This run uses the ASAP7 PDK with modified .lib files. The gates' delay, capacitance and power values were changed, so the results differ from those of the original ASAP7. The other PDK files (.lef, .gds, wire RC) are unchanged.

### src/rtl/moore_seq_detector.sv
// Moore serial pattern detector with a saturating match counter.
// Ports:
//   clk       - clock, rising edge
//   rst       - synchronous reset, active-high
//   en        - sample enable; x consumed only when en=1
//   x         - serial input bit
//   clr_cnt   - synchronous clear of match_cnt
//   y         - match flag (state == S_PAT_W)
//   state_o   - current state index
//   match_cnt - saturating match count
//   cnt_sat   - match_cnt is all-ones
module moore_seq_detector #(
  parameter int             PAT_W   = 4,
  parameter logic [PAT_W-1:0] PATTERN = 4'b1011,
  parameter bit             OVERLAP = 1'b1,
  parameter int             CNT_W   = 8,
  localparam int            SW      = $clog2(PAT_W+1)
) (
  input  logic             clk,
  input  logic             rst,
  input  logic             en,
  input  logic             x,
  input  logic             clr_cnt,
  output logic             y,
  output logic [SW-1:0]    state_o,
  output logic [CNT_W-1:0] match_cnt,
  output logic             cnt_sat
);

  localparam int NS = 2**SW;
  localparam logic [SW-1:0] S_FULL =
    SW'(PAT_W);

  // Longest pattern prefix that is a suffix
  // of (first k pattern bits, then b).
  // seq[0] is the newest bit.
  function automatic int calc(
    input int k,
    input bit b
  );
    logic [16:0] seq;
    int best;
    bit ok;
    seq = '0;
    seq[0] = b;
    for (int i = 1; i <= PAT_W; i++) begin
      if (i <= k)
        seq[i] = PATTERN[PAT_W-k+i-1];
    end
    best = 0;
    for (int j = 1; j <= PAT_W; j++) begin
      if (j <= k + 1) begin
        ok = 1'b1;
        for (int i = 0; i < PAT_W; i++) begin
          if (i < j) begin
            if (seq[i] != PATTERN[PAT_W-j+i])
              ok = 1'b0;
          end
        end
        if (ok)
          best = j;
      end
    end
    return best;
  endfunction

  logic [SW-1:0] tbl0 [NS];
  logic [SW-1:0] tbl1 [NS];

  // Full state either keeps its history
  // (overlap) or behaves like S0.
  for (genvar k = 0; k < NS; k++) begin : g_tbl
    if (k <= PAT_W) begin : g_ok
      localparam int K =
        (k == PAT_W) ?
        (OVERLAP ? PAT_W : 0) : k;
      localparam logic [SW-1:0] N0 =
        SW'(calc(K, 1'b0));
      localparam logic [SW-1:0] N1 =
        SW'(calc(K, 1'b1));
      assign tbl0[k] = N0;
      assign tbl1[k] = N1;
    end else begin : g_ill
      assign tbl0[k] = '0;
      assign tbl1[k] = '0;
    end
  end

  logic [SW-1:0] state;
  logic [SW-1:0] state_nxt;
  logic          ill;
  logic          hit;

  always_ff @(posedge clk) begin
    if (rst)
      state <= '0;
    else
      state <= state_nxt;
  end

  assign ill = (state > S_FULL);

  always_comb begin
    state_nxt = state;
    unique case (1'b1)
      !en:
        state_nxt = state;
      en && ill:
        state_nxt = '0;
      en && !ill && x:
        state_nxt = tbl1[state];
      en && !ill && !x:
        state_nxt = tbl0[state];
      default:
        state_nxt = '0;
    endcase
  end

  always_comb begin
    y       = (state == S_FULL);
    state_o = state;
    cnt_sat = &match_cnt;
  end

  // Every enabled edge landing in S_FULL
  // is a new match, including self-loops.
  assign hit = en && (state_nxt == S_FULL);

  always_ff @(posedge clk) begin
    if (rst)
      match_cnt <= '0;
    else if (clr_cnt)
      match_cnt <= '0;
    else if (hit && !cnt_sat)
      match_cnt <= match_cnt + CNT_W'(1);
  end

endmodule

### config.mk
export PLATFORM = asap7
export DESIGN_NAME = moore_seq_detector
export DESIGN_NICKNAME = d
export VERILOG_FILES = /design/src/rtl/moore_seq_detector.sv
export SDC_FILE = /design/constraint.sdc
export NUM_CORES = 1
export LEC_CHECK = 0
export BC_NLDM_LIB_FILES = /design/modified/asap7sc7p5t_AO_RVT_FF_nldm_211120.lib /design/modified/asap7sc7p5t_INVBUF_RVT_FF_nldm_220122.lib /design/modified/asap7sc7p5t_OA_RVT_FF_nldm_211120.lib /design/modified/asap7sc7p5t_SIMPLE_RVT_FF_nldm_211120.lib /design/modified/asap7sc7p5t_SEQ_RVT_FF_nldm_220123.lib
export BUFFER_PORTS_ARGS = -buffer_cell BUFx2_ASAP7_75t_R
export CORE_ASPECT_RATIO = 0.8
export CORE_MARGIN = 1.5
export CORE_UTILIZATION = 45
export CORNER = BC
export CTS_CLUSTER_SIZE = 28
export DETAILED_ROUTE_END_ITERATION = 10
export MAX_ROUTING_LAYER = M5
export PLACE_DENSITY = 0.82
export SLEW_MARGIN = 30
export SYNTH_ARGS = -nofsm -noshare
export SYNTH_HDL_FRONTEND = slang
export SYNTH_SLANG_ARGS = --single-unit
### constraint.sdc
# times in ps, capacitances in fF
create_clock -name clk -period 170 [get_ports clk]
set_input_delay 17 -clock clk [delete_from_list [all_inputs] [get_ports clk]]
set_output_delay 17 -clock clk [all_outputs]
set_load 5 [all_outputs]
### asap7_excerpts/config.mk
# Some lines of asap7/config.mk
# A value set with ?= is a default, which the design's own settings replace.
export DONT_USE_CELLS          = *x1p*_ASAP7* *xp*_ASAP7*
export DONT_USE_CELLS          += SDF* ICG*
export IO_PLACER_H             ?= M4
export IO_PLACER_V             ?= M5
export MIN_ROUTING_LAYER       ?= M2
export MIN_CLK_ROUTING_LAYER   ?= M4
export MAX_ROUTING_LAYER       ?= M7
### asap7_excerpts/tech.lef
# Some lines of asap7/lef/asap7_tech_1x_201209.lef
LAYER M2
  TYPE ROUTING ;
  DIRECTION HORIZONTAL ;
  WIDTH 0.018 ;
  PITCH 0.045 0.036 ;
END M2
LAYER M3
  TYPE ROUTING ;
  DIRECTION VERTICAL ;
  PITCH 0.036 ;
  WIDTH 0.018 ;
END M3
LAYER M4
  TYPE ROUTING ;
  DIRECTION HORIZONTAL ;
  PITCH 0.048 ;
  WIDTH 0.024 ;
END M4
LAYER M5
  TYPE ROUTING ;
  DIRECTION VERTICAL ;
  PITCH 0.048 ;
  WIDTH 0.024 ;
END M5
LAYER M6
  TYPE ROUTING ;
  DIRECTION HORIZONTAL ;
  PITCH 0.064 ;
  WIDTH 0.032 ;
END M6
LAYER M7
  TYPE ROUTING ;
  DIRECTION VERTICAL ;
  PITCH 0.064 ;
  WIDTH 0.032 ;
  TYPE ROUTING ;
  DIRECTION VERTICAL ;
END M7
# Some lines of asap7/lef/asap7sc7p5t_28_R_1x_220121a.lef
SITE asap7sc7p5t
  CLASS CORE ;
  SIZE 0.054 BY 0.270 ;
END asap7sc7p5t
### asap7_excerpts/setRC.tcl
# Some lines of asap7/setRC.tcl
# Resistance in kohm and capacitance in fF, per um of wire. Final timing uses extracted values instead.
set_layer_rc -layer M2 -resistance 4.62311E-02 -capacitance 1.84542E-01
set_layer_rc -layer M3 -resistance 3.63251E-02 -capacitance 1.53955E-01
set_layer_rc -layer M4 -resistance 2.03083E-02 -capacitance 1.89434E-01
set_layer_rc -layer M5 -resistance 1.93005E-02 -capacitance 1.71593E-01
set_layer_rc -layer M6 -resistance 1.18619E-02 -capacitance 1.76146E-01
set_layer_rc -layer M7 -resistance 1.25311E-02 -capacitance 1.47030E-01
set_wire_rc -signal -resistance 3.23151E-02 -capacitance 1.73323E-01
set_wire_rc -clock -resistance 5.13971E-02 -capacitance 1.44549E-01
### asap7_excerpts/modified/cells.lib
/* modified .lib: these are not the original PDK's values */
/* An excerpt, not the whole library; the values are the modified ones that the flow read. It holds,
   for a selection of cell families, the type with the most instances after synthesis of the first
   run. It also covers part of the worst setup path after layout of the first run. Delay tables are
   given for some arcs of that path, cut to the rows and columns near its slews and loads. Of an
   arc's conditions, only those that set its delay on the path are kept. The other tables are
   samples, cut to their first index points. Units and nominal conditions, the same in each file,
   are given once. Everything else is left out. */
/* /design/modified/asap7sc7p5t_AO_RVT_FF_nldm_211120.lib (modified) */
library (asap7sc7p5t_AO_RVT_FF_nldm_211120) {
  delay_model : table_lookup;
  capacitive_load_unit (1,ff);
  leakage_power_unit : "1pW";
  time_unit : "1ps";
  voltage_unit : "1V";
  nom_voltage : 0.77;
  lu_table_template (delay_template_7x7_x1) {
    variable_1 : input_net_transition;
    variable_2 : total_output_net_capacitance;
  }
  power_lut_template (power_template_7x7_x1) {
    variable_1 : input_transition_time;
    variable_2 : total_output_net_capacitance;
  }
  cell (AO21x1_ASAP7_75t_R) {
    area : 0.08748;
    leakage_power () {
      value : 140.246;
    }
    pin (Y) {
      direction : output;
      function : "(A1 * A2) + (B)";
      timing () {
        related_pin : "A1";
        timing_sense : positive_unate;
        timing_type : combinational;
        cell_rise (delay_template_7x7_x1) {
          index_1 ("5, 10, 20");
          index_2 ("0.72, 1.44, 2.88");
          values ( \
            "11.3211, 13.4096, 17.1504", \
            "12.1272, 14.2191, 17.9549", \
            "13.4618, 15.592, 19.3676" \
          );
        }
      }
      internal_power () {
        related_pin : "B";
        when : "(!A1 * !A2)";
        rise_power (power_template_7x7_x1) {
          index_1 ("5, 10");
          index_2 ("0.72, 1.44, 2.88");
          values ( \
            "0.112107, 0.117381, 0.121954", \
            "0.106724, 0.111064, 0.115798" \
          );
        }
      }
    }
    pin (A1) {
      direction : input;
      capacitance : 0.508407;
      rise_capacitance : 0.508407;
      fall_capacitance : 0.50151;
    }
    pin (A2) {
      direction : input;
      capacitance : 0.520022;
      rise_capacitance : 0.520022;
      fall_capacitance : 0.519881;
    }
    pin (B) {
      direction : input;
      capacitance : 0.52026;
      rise_capacitance : 0.513991;
      fall_capacitance : 0.52026;
    }
  }
}
/* /design/modified/asap7sc7p5t_INVBUF_RVT_FF_nldm_220122.lib (modified) */
library (asap7sc7p5t_INVBUF_RVT_FF_nldm_211120) {
  lu_table_template (delay_template_7x7_x1) {
    variable_1 : input_net_transition;
    variable_2 : total_output_net_capacitance;
  }
  cell (BUFx3_ASAP7_75t_R) {
    area : 0.08748;
    leakage_power () {
      value : 181.346;
    }
    pin (Y) {
      direction : output;
      function : "A";
      timing () {
        related_pin : "A";
        timing_sense : positive_unate;
        timing_type : combinational;
        cell_fall (delay_template_7x7_x1) {
          index_1 ("10, 20");
          index_2 ("1.44, 2.88");
          values ( \
            "15.4439, 17.2489", \
            "18.8983, 20.6991" \
          );
        }
      }
    }
    pin (A) {
      direction : input;
      capacitance : 0.735124;
      rise_capacitance : 0.734968;
      fall_capacitance : 0.735124;
    }
  }
  cell (INVx1_ASAP7_75t_R) {
    area : 0.04374;
    leakage_power () {
      value : 49.2505;
    }
    pin (Y) {
      direction : output;
      function : "!A";
      timing () {
        related_pin : "A";
        timing_sense : negative_unate;
        timing_type : combinational;
        cell_rise (delay_template_7x7_x1) {
          index_1 ("5, 10, 20");
          index_2 ("0.72, 1.44, 2.88");
          values ( \
            "7.92801, 10.9425, 16.8454", \
            "10.1841, 13.5095, 19.3858", \
            "13.377, 17.7941, 24.7544" \
          );
        }
      }
    }
    pin (A) {
      direction : input;
      capacitance : 0.55381;
      rise_capacitance : 0.553779;
      fall_capacitance : 0.55381;
    }
  }
}
/* /design/modified/asap7sc7p5t_OA_RVT_FF_nldm_211120.lib (modified) */
library (asap7sc7p5t_OA_RVT_FF_nldm_211120) {
  lu_table_template (delay_template_7x7_x1) {
    variable_1 : input_net_transition;
    variable_2 : total_output_net_capacitance;
  }
  cell (OA211x2_ASAP7_75t_R) {
    area : 0.11664;
    leakage_power () {
      value : 132.943;
    }
    pin (Y) {
      direction : output;
      function : "(A1 * B * C) + (A2 * B * C)";
      timing () {
        related_pin : "C";
        timing_sense : positive_unate;
        timing_type : combinational;
        when : "(A1 * A2 * B)";
        cell_fall (delay_template_7x7_x1) {
          index_1 ("5, 10");
          index_2 ("1.44, 2.88");
          values ( \
            "40.4441, 44.7717", \
            "42.7192, 47.0666" \
          );
        }
      }
    }
    pin (A1) {
      direction : input;
      capacitance : 0.443756;
      rise_capacitance : 0.440044;
      fall_capacitance : 0.443756;
    }
    pin (A2) {
      direction : input;
      capacitance : 0.467744;
      rise_capacitance : 0.467455;
      fall_capacitance : 0.467744;
    }
    pin (B) {
      direction : input;
      capacitance : 0.358354;
      rise_capacitance : 0.358354;
      fall_capacitance : 0.352839;
    }
    pin (C) {
      direction : input;
      capacitance : 0.366754;
      rise_capacitance : 0.366754;
      fall_capacitance : 0.360096;
    }
  }
}
/* /design/modified/asap7sc7p5t_SIMPLE_RVT_FF_nldm_211120.lib (modified) */
library (asap7sc7p5t_SIMPLE_RVT_FF_nldm_250407) {
  lu_table_template (delay_template_7x7) {
    variable_1 : input_net_transition;
    variable_2 : total_output_net_capacitance;
  }
  power_lut_template (power_template_7x7) {
    variable_1 : input_transition_time;
    variable_2 : total_output_net_capacitance;
  }
  cell (AND5x1_ASAP7_75t_R) {
    area : 0.11664;
    cell_leakage_power : 120.051;
    leakage_power () {
      value : 120.051;
    }
    pin (Y) {
      direction : output;
      function : "(A * B * C * D * E)";
      timing () {
        related_pin : "A";
        timing_sense : positive_unate;
        timing_type : combinational;
        cell_rise (delay_template_7x7) {
          index_1 ("5, 10, 20");
          index_2 ("5.76, 11.52");
          values ( \
            "40.6237, 57.3533", \
            "41.8329, 58.5507", \
            "44.4796, 61.2136" \
          );
        }
      }
      internal_power () {
        related_pin : "E";
        rise_power (power_template_7x7) {
          index_1 ("5, 10, 20");
          index_2 ("5.76, 11.52, 23.04");
          values ( \
            "0.253933, 0.255114, 0.248836", \
            "0.249884, 0.250315, 0.245768", \
            "0.245222, 0.246869, 0.240394" \
          );
        }
      }
    }
    pin (A) {
      direction : input;
      capacitance : 0.469598;
      rise_capacitance : 0.468049;
      fall_capacitance : 0.469598;
    }
    pin (B) {
      direction : input;
      capacitance : 0.432462;
      rise_capacitance : 0.432462;
      fall_capacitance : 0.424054;
    }
    pin (C) {
      direction : input;
      capacitance : 0.43129;
      rise_capacitance : 0.43129;
      fall_capacitance : 0.422131;
    }
    pin (D) {
      direction : input;
      capacitance : 0.431022;
      rise_capacitance : 0.431022;
      fall_capacitance : 0.421362;
    }
    pin (E) {
      direction : input;
      capacitance : 0.465136;
      rise_capacitance : 0.465136;
      fall_capacitance : 0.454755;
    }
  }
  cell (NOR2x1_ASAP7_75t_R) {
    area : 0.08748;
    cell_leakage_power : 67.8919;
    leakage_power () {
      value : 67.8919;
    }
    pin (Y) {
      direction : output;
      function : "(!A * !B)";
      timing () {
        related_pin : "A";
        timing_sense : negative_unate;
        timing_type : combinational;
        cell_rise (delay_template_7x7) {
          index_1 ("5, 10");
          index_2 ("0.72, 1.44");
          values ( \
            "9.12969, 11.6715", \
            "10.7696, 13.3926" \
          );
        }
      }
    }
    pin (A) {
      direction : input;
      capacitance : 1.01318;
      rise_capacitance : 0.979058;
      fall_capacitance : 1.01318;
    }
    pin (B) {
      direction : input;
      capacitance : 1.0269;
      rise_capacitance : 1.0269;
      fall_capacitance : 1.02507;
    }
  }
  cell (OR3x1_ASAP7_75t_R) {
    area : 0.08748;
    cell_leakage_power : 117.219;
    leakage_power () {
      value : 117.219;
    }
    pin (Y) {
      direction : output;
      function : "(A) + (B) + (C)";
    }
    pin (A) {
      direction : input;
      capacitance : 0.464123;
      rise_capacitance : 0.464123;
      fall_capacitance : 0.463252;
    }
    pin (B) {
      direction : input;
      capacitance : 0.435363;
      rise_capacitance : 0.427037;
      fall_capacitance : 0.435363;
    }
    pin (C) {
      direction : input;
      capacitance : 0.45885;
      rise_capacitance : 0.449546;
      fall_capacitance : 0.45885;
    }
  }
  cell (OR4x1_ASAP7_75t_R) {
    area : 0.10206;
    pin (Y) {
      direction : output;
      function : "(A) + (B) + (C) + (D)";
      timing () {
        related_pin : "A";
        timing_sense : positive_unate;
        timing_type : combinational;
        cell_fall (delay_template_7x7) {
          index_1 ("10, 20, 40");
          index_2 ("0.72, 1.44, 2.88");
          values ( \
            "23.4316, 26.3967, 31.2364", \
            "26.2174, 29.1682, 34.0029", \
            "31.2411, 34.2959, 39.2176" \
          );
        }
      }
    }
    pin (A) {
      direction : input;
      capacitance : 0.46642;
      rise_capacitance : 0.46642;
      fall_capacitance : 0.46532;
    }
    pin (B) {
      direction : input;
      capacitance : 0.435688;
      rise_capacitance : 0.427522;
      fall_capacitance : 0.435688;
    }
    pin (C) {
      direction : input;
      capacitance : 0.434757;
      rise_capacitance : 0.425763;
      fall_capacitance : 0.434757;
    }
    pin (D) {
      direction : input;
      capacitance : 0.447615;
      rise_capacitance : 0.437836;
      fall_capacitance : 0.447615;
    }
  }
}
/* /design/modified/asap7sc7p5t_SEQ_RVT_FF_nldm_220123.lib (modified) */
library (asap7sc7p5t_SEQ_RVT_FF_nldm_220123) {
  lu_table_template (delay_template_7x7) {
    variable_1 : input_net_transition;
    variable_2 : total_output_net_capacitance;
  }
  power_lut_template (passive_power_template_7x1) {
    variable_1 : input_transition_time;
  }
  cell (DFFHQNx1_ASAP7_75t_R) {
    area : 0.2916;
    leakage_power () {
      value : 180.838;
    }
    pin (QN) {
      direction : output;
      function : "IQN";
      timing () {
        related_pin : "CLK";
        timing_sense : non_unate;
        timing_type : rising_edge;
        cell_fall (delay_template_7x7) {
          index_1 ("10, 20");
          index_2 ("1.44, 2.88");
          values ( \
            "39.5561, 45.6807", \
            "42.4351, 48.5532" \
          );
        }
      }
    }
    pin (CLK) {
      direction : input;
      capacitance : 0.375847;
      rise_capacitance : 0.372563;
      fall_capacitance : 0.375847;
      internal_power () {
        when : "(!D * !QN)";
        fall_power (passive_power_template_7x1) {
          index_1 ("5, 10, 20");
          values ( \
            "0.817531, 0.810932, 0.805058" \
          );
        }
      }
    }
    pin (D) {
      direction : input;
      capacitance : 0.447372;
      rise_capacitance : 0.447372;
      fall_capacitance : 0.445864;
    }
    ff (IQN,IQNN) {
      clocked_on : "CLK";
      next_state : "!D";
    }
  }
}
Results with the modified .lib:
Word level (Yosys, flattened, before mapping) --
Memories as Yosys holds them, arrays and structs flattened. Index checks and enable logic that the tools add are counted.
Cells by class: multipliers 0, magnitude comparators 2, shift operators 0, eq/ne operators 2, $add $sub $neg 1, bitwise logic cells 1, multiplexer cells 5, reductions and logical operators 11, divide/modulo/power cells 0
Operators with widths (count):
- 3-bit 2-to-1 mux | 4
- 3-bit one-hot mux with 3 select lines | 1
- 8-bit by 1-bit adder with 8-bit output (second input constant) | 1
- 8-bit AND reduction | 1
- 3-bit equality test (second input constant) | 2
- 1-bit logical AND | 5
- 4-bit greater-or-equal comparator (second input constant) | 1
- 1-bit logical NOT | 4
- 3-bit NOT with 4-bit output | 1
- 3-bit > comparator (second input constant) | 1
- 2-bit OR reduction | 1
Storage, ports and cells: output and inout port bits 13, word-level logic and storage cells 26, input port bits 5, bits in read-only memories 48, latch bits 0, bits in writable memories 0, memories 2, register bits 11
Memories:
- (name not given) | depth 8, width 3, read ports 1, clocked after memory_dff 0, write ports 0, line 111 | state_nxt = tbl1[state];
- (name not given) | depth 8, width 3, read ports 1, clocked after memory_dff 0, write ports 0, line 113 | state_nxt = tbl0[state];

Logic depth before layout (Yosys ltp) --
Gate-level depths: netlist of the first run.
depth after elaboration 8, gate-level depth with buffers 6, mapped depth without buffers 5

Least setup slack after synthesis of the first run --
OpenSTA, ideal clock, no wires.
kind reg2reg, start point register state[2], in the netlist state_o[2], end point register match_cnt[6], slack -27.3 ps, period minus slack after synthesis 197.3 ps, setup time 6.2 ps, cell stages (with the launch flop) 7, path buffers 2, arrival time 191.1 ps, data required time 163.8 ps, path through DFFHQNx1 INVx4 OR5x1 BUFx3 OR3x1 OA211x2 BUFx3
On the way: longest elaborated chain between the ends 8, elaborated cells on any way between the ends 16, those cells by class order compare (1); eq/ne (1); mux (5); bitwise (1); reduce/logical (6); memory (2)
RTL lines:
- from (decl) | line 89 | logic [SW-1:0] state;
- from (signal assigned) | line 98 | state <= state_nxt;
- 3-bit NOT with 4-bit output (implied by the code) / 3-bit > comparator (equally long branches) | line 111, 113, 101
- memory 8 x 3 bit, or another cell as far along
- 3-bit 2-to-1 mux (implied by the code), or another cell as far along (2 in series) | line 113
- 3-bit one-hot mux with 3 select lines * | line 105 | unique case (1'b1)
- 3-bit equality test * | line 127 | assign hit = en && (state_nxt == S_FULL);
- 1-bit logical AND * | line 127
- 1-bit logical AND * | line 134 | else if (hit && !cnt_sat)
- to (signal assigned) | line 135 | match_cnt <= match_cnt + CNT_W'(1);
- to (decl) | line 26 | output logic [CNT_W-1:0] match_cnt,
Every way passes the cells marked *; elsewhere a longest branch is shown, timed or not. The select of a mux whose other input is x is not followed. A chain may end at the register's enable or synchronous reset.

Worst setup path after layout of the first run --
start point register match_cnt[2], end point register match_cnt[5]
On the way: longest elaborated chain between the ends 3, elaborated cells on any way between the ends 4, those cells by class add/sub (1); reduce/logical (3)
RTL lines:
- parallel branches: the longest is 3 deep, another holds 8-bit by 1-bit adder with 8-bit output
Parallel ways; which one is timed is not known.

Use of the excerpt's cells after synthesis of the first run --
Instances and area:
- DFFHQNx1 | count 11, area 3.208 µm²
- INVx1 | count 11, area 0.481 µm²
- AO21x1 | count 7, area 0.612 µm²
- OR3x1 | count 6, area 0.525 µm²
- AND5x1 | count 5, area 0.583 µm²
- BUFx3 | count 3, area 0.262 µm²
- NOR2x1 | count 3, area 0.262 µm²
- OA211x2 | count 2, area 0.233 µm²
- OR4x1 | count 2, area 0.204 µm²
- types not in the excerpt (14) | count 28, area 2.770 µm²
- total | count 78, area 9.142 µm²

Worst setup path after layout of the first run, arc by arc --
Extracted parasitics: loads include the wires, and delays are computed at the effective capacitance, not at the whole load.
Start of the path: kind reg2reg, clock arrival at the launching flip-flop 32.8 ps
Arc by arc:
- DFFHQNx1 | arc CLK to QN, edge in and out rise to fall, wire delay to the input 0.0 ps, slew at the input 14.9 ps, load capacitance 2.72 fF, cell delay 46.2 ps, arrival at the output 79.0 ps
- OR4x1 | arc A to Y, edge in and out fall to fall, wire delay to the input 0.4 ps, slew at the input 25.9 ps, load capacitance 1.30 fF, cell delay 30.0 ps, arrival at the output 109.5 ps
- BUFx3 | arc A to Y, edge in and out fall to fall, wire delay to the input 0.1 ps, slew at the input 13.5 ps, load capacitance 1.36 fF, cell delay 16.5 ps, arrival at the output 126.1 ps
- OR3x2 | arc A to Y, edge in and out fall to fall, wire delay to the input 0.1 ps, slew at the input 6.5 ps, load capacitance 2.35 fF, cell delay 25.6 ps, arrival at the output 151.8 ps
- OR3x1 | arc A to Y, edge in and out fall to fall, wire delay to the input 0.1 ps, slew at the input 13.2 ps, load capacitance 0.55 fF, cell delay 20.1 ps, arrival at the output 172.0 ps
- OA211x2 | arc C to Y, edge in and out fall to fall, wire delay to the input 0.1 ps, slew at the input 8.4 ps, load capacitance 0.53 fF, cell delay 39.2 ps, arrival at the output 211.3 ps
End of the path: arrival time 211.4 ps, data required time 202.3 ps, slack -9.1 ps

Results with the modified .lib:
==> results of run 1 <==
[metal layers]
| metal | track usage, % | routed length [um] |
|---|---|---|
| M7 | - | 0 |
| M6 | - | 0 |
| M5 | 2.38 | 14 |
| M4 | 2.41 | 24 |
| M3 | 9.91 | 108 |
| M2 | 10.3 | 83 |
[registers in the layout, indices dropped and copies added (netlist names)]
signal and flops:
state_o 3, match_cnt 8
[critical path, stage by stage, from the launching register on]
cell	delay, ps
DFFHQNx1	46
OR4x1	30
BUFx3	17
OR3x2	26
OR3x1	20
OA211x2	39
[per-stage QoR]
stage               setup WS [ps]  instances  utilization [%]
floorplan                   -27.3         78                -
global placement            -7.42        135             64.7
detailed placement          -11.1        135             64.7
CTS                         -9.27        144             69.4
global route                -12.8        148             71.3
finish                      -9.08        148             71.3
[path summary, 6_finish.rpt]
check,start,to,slack [ps],cells after the start
max,match_cnt[2],match_cnt[5],-9,5
min,clr_cnt,match_cnt[7],3,3
max reg2reg,match_cnt[2],match_cnt[5],-9,5
min reg2reg,match_cnt[7],match_cnt[7],43,1
[cell families after synthesis]
family	Yosys count
AO/OA/AOI/OAI	16
AND/OR/NAND/NOR	32
buffers and inverters	19
flip-flops	11
[placed cells by master (no fill, tap or decap), types with 4 or more instances in the layout]
cell type	n
BUFx3	22
BUFx2	20
INVx1	11
DFFHQNx1	10
AO21x1	7
OR3x1	6
AND3x1	5
AND5x1	5
AND2x2	4
[cell type report]
type                            count  area [sq um]
Fill cell                          93          5.45
Multi-Input combinational cell     48          4.84
Timing Repair Buffer               41          3.46
Sequential cell                    11          3.22
Inverter                           16         0.860
Tap cell                           28         0.816
Clock buffer                        4         0.335
[report_power, final]
group | total, mW | internal, mW | switching (mW)
clock network | 0.0536 | 0.0229 | 0.0306
registers | 0.113 | 0.111 | 0.00178
logic | 0.0238 | 0.0103 | 0.0135
[Yosys cell counts (all sizes together)]
library cell  instances  area share, %
AOI21                 2            2.6
NOR2                  3            2.9
OR5                   1            1.3
AOI211                1            1.9
AND3                  5            4.8
AND4                  1            1.3
AND5                  5            6.4
AO21                  7            6.7
OA211                 2            2.6
DFFHQN               11             35
OAI21                 2            2.6
OR2                   1           0.96
INV                  16            9.1
BUF                   3            2.9
OA21                  2            2.2
AND2                  4            3.8
OR3                   8            8.3
OR4                   4            4.8
[timing repair]
action,in CTS,in global routing
endpoints found under the setup margin,7,8
hold endpoints to repair,2,0
setup buffers,3,4
hold buffers,2,0
gates resized for setup,6,0
pin swaps,5,8
==> run_results.csv, run 1 <==
group,metric,value,unit
placement,hpwl,167,um
routing,routed_via_density,6.18,
routing,drt-initial-drc-count,25,
yosys,ys_ff_latch,11,
global_route,grt_usage,6.66,%
cts,cts-root-buf,"BUFx2",
finish,num_antenna_cells,0,
flow_run,max_cap_violations,0,
worst_setup_path,crit_path_start_kind,"flop",
worst_setup_path,crit_arrival,211,ps
finish,final_nets,126,
run_status,violations,"setup timing",
floorplan,start_util,48.2,%
cts,insertion_delay,34,ps
sta,setup_viol,7,
routing,ant_nets,0,
global_route,grt-ovfl-total,0,
global_route,grt_start_max_net_pins,11,
cts,clk_path_buf_depth,2,
worst_setup_path,crit_required,202,ps
finish,design_area,13.5,sq um
yosys,syn_nets,83,
routing,drt-total-wl,231,um
yosys,synth_comb_area_leader,"simple AND/OR/NAND/NOR gates",
run_status,status,"finished, violations left",
cts,cts_sinks,11,
yosys,yosys_warnings,1,
global_route,grt_pass1_vias,829,
floorplan,dieArea,56.5,sq um
routing,drc,0,
sta,fmax,5.58,GHz
floorplan,die_h,7.03,um
sta,fin_tns_setup,-41.2,ps
cts,cts_tree,"built",
yosys,synth_xor_area_share,0,%
floorplan,rows,14,
pwr,peakVddDrop,5.58,mV
sta,rsz0062_at_grt,"true",
finish,drive_gt1_share,54.2,%
placement,place_area,12.3,sq um
global_route,grt_pass1_wl,372,um
sta,fin_ws,-9.08,ps
yosys,synth_compound_gate_area_share,18.5,%
worst_setup_path,critPathCaptureType,"flop",
floorplan,die_x,8.04,um
routing,avgRoutedWirePerCell,1.56,um
worst_hold_path,hp-class,"in -> reg",
sta,clock_skew,2.07,ps
worst_setup_path,path_max_fanout,4,
sta,drv_slew,0,
yosys,synthSimpleGateAreaFrac,34.4,%
cts,cts.htree.levels,1,
pwr,p_total,0.190,mW
yosys,synthAdderAreaFrac,0,%
sta,worst_hold_slack,2.66,ps
floorplan,io_pins,18,
routing,num_vias,914,
routing,drt_pass1_iterations,2,
sta,period_share,105,%
cts,clk_pin_slew,16,ps
yosys,ys_types,23,
pwr,powerDensity,14100,mW/mm^2
yosys,synth_area,9.14,sq um
pwr,leakagePower,15.1,nW
floorplan,core,19.0,sq um
finish,area_delta_synth_final,48.0,%
sta,worst_pin_slew,52.6,ps
sta,fin_crit,179,ps
cts,cts_buffers,3,
placement,gp_congestion,0.517,
yosys,synth-seq-area-share,35.1,%
placement,placement.io_buffers,17,
yosys,postSynthCellCount,78,
yosys,synth.avg_cell_area,0.117,sq um
sta,hold_viol_final,0,
sta,slew_headroom,83.6,%
worst_setup_path,worstSetupPathType,"reg -> reg",
(Power assumes the default switching activity.)
==> inputs of run 2 (changes only) <==
--- a/config.mk
+++ b/config.mk
@@ -16,3 +16,3 @@
 export MAX_ROUTING_LAYER = M5
-export PLACE_DENSITY = 0.82
+export PLACE_DENSITY = 0.73
 export SLEW_MARGIN = 30
--- a/constraint.sdc
+++ b/constraint.sdc
@@ -4,2 +4,2 @@
 set_output_delay 17 -clock clk [all_outputs]
-set_load 5 [all_outputs]
+set_load 2 [all_outputs]
Results with the modified .lib:
==> run 2 against run 1 <==
Compared with the run above: the run still ends with setup timing unresolved; final cell count down 4.1%; die area unchanged; clock skew down 0.31 ps; worst setup slack better by 1.4 ps; critical path depth down 1; design area down 5.0%; routed wire length down 13%; fmax up 0.77%; sequential share of layout area up 1.2 points.
==> run_results.csv, run 2 (synthesis gave the netlist of run 1 again) <==
group,metric,value,unit
run_status,status,"finished, violations left",
global_route,grt_start_max_net_pins,11,
worst_setup_path,crit_arrival,161,ps
global_route,grt-ovfl-total,0,
cts,cts-root-buf,"BUFx2",
floorplan,die_x,8.04,um
run_status,violations,"setup timing",
cts,clk_pin_slew,15,ps
placement,dp.cells,133,
cts,cts_tree,"built",
floorplan,die_h,7.03,um
worst_setup_path,crit_required,153,ps
sta,clock_skew,1.76,ps
finish,regMostFlops,"match_cnt",
sta,fin_crit,178,ps
cts,cts_buffers,3,
routing,routed_via_density,5.95,
sta,worst_pin_slew,51.7,ps
finish,design_area,12.9,sq um
placement,place_area,12.1,sq um
worst_setup_path,crit_chain,"OR4x1 -> OR2x2 -> INVx4 -> BUFx6f",
cts,clk_path_buf_depth,2,
floorplan,start_util,48.2,%
floorplan,core,19.0,sq um
global_route,grt_pass1_wl,351,um
placement,hpwl,159,um
finish,largest_reg_flops,8,
routing,drt-total-wl,202,um
sta,fmax,5.63,GHz
routing,drt-initial-drc-count,30,
sta,setup_viol,3,
routing,ant_nets,0,
floorplan,io_pins,18,
pwr,p_total,0.179,mW
sta,fin_ws,-7.72,ps
sta,slew_headroom,83.8,%
global_route,grt_usage,6.30,%
routing,drc,0,
floorplan,rows,14,
floorplan,dieArea,56.5,sq um
cts,insertion_delay,33,ps
worst_setup_path,worstSetupPathType,"reg -> out",
sta,fin_tns_setup,-14.0,ps
finish,final_nets,120,
worst_setup_path,crit_path_start_kind,"flop",
finish,layout_commonest_cell,"BUFx2",
finish,area_delta_synth_final,40.7,%
sta,drv_slew,0,
finish,layout_common_cells,"BUFx2, BUFx3, INVx1",
global_route,grt_pass1_vias,817,
sta,rsz0062_at_grt,"true",
worst_setup_path,path_max_fanout,4,
routing,drt_pass1_iterations,3,
worst_setup_path,worst-path-buf-inv,2,
routing,num_vias,845,
pwr,leakagePower,13.7,nW
cts,cts_sinks,11,
placement,post-place-ws,-10.9,ps
finish,drive_gt1_share,50.9,%
sta,worst_hold_slack,3.32,ps
placement,gp_congestion,0.526,
placement,placement.io_buffers,17,
finish,final_cell_count_no_fill,142,
worst_hold_path,hp-class,"in -> reg",
sta,hold_viol_final,0,
worst_setup_path,cp_slowest_cell,"DFFHQNx1",
worst_setup_path,critPathCaptureType,"output pin",
routing,avgRoutedWirePerCell,1.42,um
cts,cts.htree.levels,1,
finish,fin_util,67.7,%
pwr,peakVddDrop,5.50,mV
flow_run,max_cap_violations,0,
worst_setup_path,critical_path.top_delay_family,"simple AND/OR/NAND/NOR gates",
sta,period_share,105,%
pwr,powerDensity,13900,mW/mm^2
finish,num_antenna_cells,0,
worst_setup_path,max_stage_delay,46,ps
run 2: worst register-to-register path: cells and delay by family, from the launching register on:
kind            cells  stage delay, ps
flops               1              46
simple gates        3              69
compound gates      1              27
buf+inv             2              27
run 2: report_power, final:
group / switching (mW) / internal (mW)
clock: 0.0285 / 0.0154
combinational: 0.0111 / 0.00988
sequential: 0.00198 / 0.112
run 2: timing repair:
item | in CTS | in global routing
hold buffers | 2 | 0
hold endpoints to repair | 2 | 0
pin swaps | 2 | 7
setup buffers | 2 | 1
cloned | 0 | 0
endpoints found under the setup margin | 5 | 8
gates resized for setup | 5 | 0
run 2: routing by layer:
| layer | part of all wire, % | GRT usage [%] | wire, um |
|---|---|---|---|
| M2 | 39 | 9.62 | 78 |
| M3 | 44 | 8.46 | 89 |
| M4 | 8.4 | 2.70 | 17 |
| M5 | 8.4 | 3.20 | 17 |
| M6 | 0 | - | 0 |
| M7 | 0 | - | 0 |
run 2: layout make-up:
type                            instances  area (sq um)
Fill cell                             118          6.12
Multi-Input combinational cell         48          4.84
Sequential cell                        11          3.22
Timing Repair Buffer                   35          2.86
Inverter                               16         0.860
Tap cell                               28         0.816
Clock buffer                            3         0.219
Clock inverter                          1        0.0437
run 2: worst paths after layout:
kind | slack (ps) | end | start | depth (start not counted)
setup / recovery | -8 | cnt_sat | match_cnt[2] | 4
hold / removal | 3 | match_cnt[7] | clr_cnt | 3
setup reg to reg | -6 | match_cnt[5] | match_cnt[2] | 6
hold reg to reg | 42 | match_cnt[7] | match_cnt[7] | 1
==> inputs of run 3 (changes only) <==
CORE_ASPECT_RATIO = 0.9   (was 0.8)
CORE_MARGIN = unset   (was 1.5)
Results with the modified .lib:
==> run 3 against run 2 <==
Compared with the run above: the flow still finishes with violations (setup timing); first-iteration DRC count down 10%; count of clock-buffer cells in the layout unchanged; non-clock buffer count up 4; total power down 1.1%; sequential power about the same.
==> run_results.csv, run 3 (synthesis gave the netlist of run 1 again) <==
group,metric,value,unit
run_status,status,"finished, violations left",
run_status,violations,"setup timing",
finish,layout_commonest_cell,"BUFx2",
sta,setup_viol,5,
placement,gp_congestion,0.533,
routing,drt_pass1_iterations,2,
worst_hold_path,holdPathStages,3,
sta,hold_viol_final,0,
cts,clk_path_buf_depth,2,
placement,post-place-ws,-1.30,ps
global_route,grt_usage,7.68,%
worst_setup_path,r2r_setup_slack,-5,ps
sta,worst_hold_slack,4.73,ps
floorplan,rows,15,
pwr,powerDensity,13300,mW/mm^2
placement,hpwl,150,um
routing,drt-total-wl,194,um
global_route,grt-ovfl-total,0,
sta,period_share,103,%
finish,final_nets,124,
cts,cts.htree.levels,1,
finish,nFillCells,114,
worst_setup_path,critPathCaptureType,"flop",
worst_setup_path,crit_path_start_kind,"flop",
floorplan,die_h,6.28,um
routing,drc,0,
sta,fin_ws,-4.56,ps
cts,cts_buffers,3,
sta,slew_headroom,83.7,%
worst_setup_path,r2r_cells,5,
worst_setup_path,crit_required,200,ps
routing,num_vias,851,
placement,placement.io_buffers,17,
worst_setup_path,worstSetupPathType,"reg -> reg",
global_route,grt_start_max_net_pins,11,
cts,cts-root-buf,"BUFx2",
finish,largest_reg_flops,8,
sta,clock_skew,1.51,ps
sta,fin_tns_setup,-10.2,ps
worst_setup_path,crit_arrival,205,ps
sta,fin_crit,175,ps
routing,ant_nets,0,
cts,clk_pin_slew,15,ps
flow_run,max_cap_violations,0,
routing,avgRoutedWirePerCell,1.31,um
floorplan,start_util,48.0,%
pwr,peakVddDrop,5.62,mV
sta,rsz0062_at_grt,"true",
floorplan,dieArea,42.4,sq um
routing,drt-initial-drc-count,27,
finish,drive_gt1_share,52.5,%
worst_hold_path,min_from,"clr_cnt",
sta,fmax,5.73,GHz
global_route,grt_pass1_wl,325,um
routing,routed_via_density,5.75,
sta,drv_slew,0,
pwr,leakagePower,14.7,nW
sta,worst_pin_slew,52.1,ps
cts,cts_sinks,11,
cts,insertion_delay,32,ps
finish,area_delta_synth_final,45.1,%
worst_hold_path,min_to,"match_cnt[7]",
floorplan,io_pins,18,
worst_hold_path,hp-class,"in -> reg",
cts,cts_tree,"built",
worst_setup_path,path_max_fanout,3,
floorplan,core,19.0,sq um
floorplan,die_x,6.75,um
worst_setup_path,reg2reg_to,"match_cnt[5]",
worst_setup_path,reg2reg_from,"match_cnt[0]",
finish,seqCellArea,3.22,sq um
global_route,grt_pass1_vias,790,
finish,num_antenna_cells,0,
finish,regMostFlops,"match_cnt",
finish,layout_common_cells,"BUFx2, BUFx3, INVx1",
finish,multiInputGateArea,4.84,sq um
## run 3: how the worst max path moves through the flow
| stage | start | to | slack (ps) | cells past startpoint |
|---|---|---|---|---|
| after floorplan | state_o[2] | match_cnt[6] | -20 | 6 |
| after global placement | state_o[0] | match_cnt[2] | -2 | 4 |
| after detailed placement | state_o[0] | match_cnt[2] | -1 | 4 |
| after CTS | match_cnt[2] | match_cnt[5] | -5 | 5 |
| after global routing | match_cnt[0] | match_cnt[5] | -8 | 5 |
| final | match_cnt[0] | match_cnt[5] | -5 | 5 |
## run 3: per-layer routing
| metal | wire [um] | global-route usage (%) | up-vias |
|---|---|---|---|
| M6 | 0 | - | 0 |
| M2 | 78 | 13.2 | 433 |
| M5 | 6 | 2.16 | 0 |
| M1 | - | - | 354 |
| M3 | 94 | 11.7 | 49 |
| M4 | 14 | 1.86 | 15 |
| M7 | 0 | - | - |
## run 3: per-stage QoR
step | std cells | total power, mW | instance area, sq um | utilization [%]
after floorplan | 78 | 0.127 | 9.14 | -
after global placement | 137 | 0.136 | 12.3 | 64.7
after detailed placement | 137 | 0.136 | 12.3 | 64.7
after CTS | 144 | 0.178 | 12.9 | 67.6
after global routing | 148 | 0.182 | 13.3 | 69.7
final | 148 | 0.177 | 13.3 | 69.7
## run 3: layout make-up
cell class	count	area share (%)
flip-flops and latches	11	24.3
multi-input cells	48	36.5
well taps	30	6.59
inverters	16	6.48
clock inverters	1	0.330
clock buffers	3	1.65
repair buffers	39	24.2
## run 3: critical path, cell delays in order, from the launching register on
cell      delay, ps
DFFHQNx1         40
OR4x1            31
BUFx3            18
OR3x2            26
OR3x1            21
OA211x2          37
## run 3: power breakdown
group / switching, mW / total [mW] / internal [mW]
clock network: 0.0277 / 0.0431 / 0.0155
logic: 0.0107 / 0.0199 / 0.00921
registers: 0.00198 / 0.114 / 0.112
total: 0.0404 / 0.177 / 0.136
## run 3: what timing repair did
| item | CTS | global route |
|---|---|---|
| resized for setup | 4 | 1 |
| setup buffers | 1 | 4 |
| endpoints found under the hold margin | 2 | 0 |
| gates cloned | 0 | 0 |
| pin swaps | 5 | 4 |
| endpoints found under the setup margin | 2 | 6 |
| hold buffers | 2 | 0 |
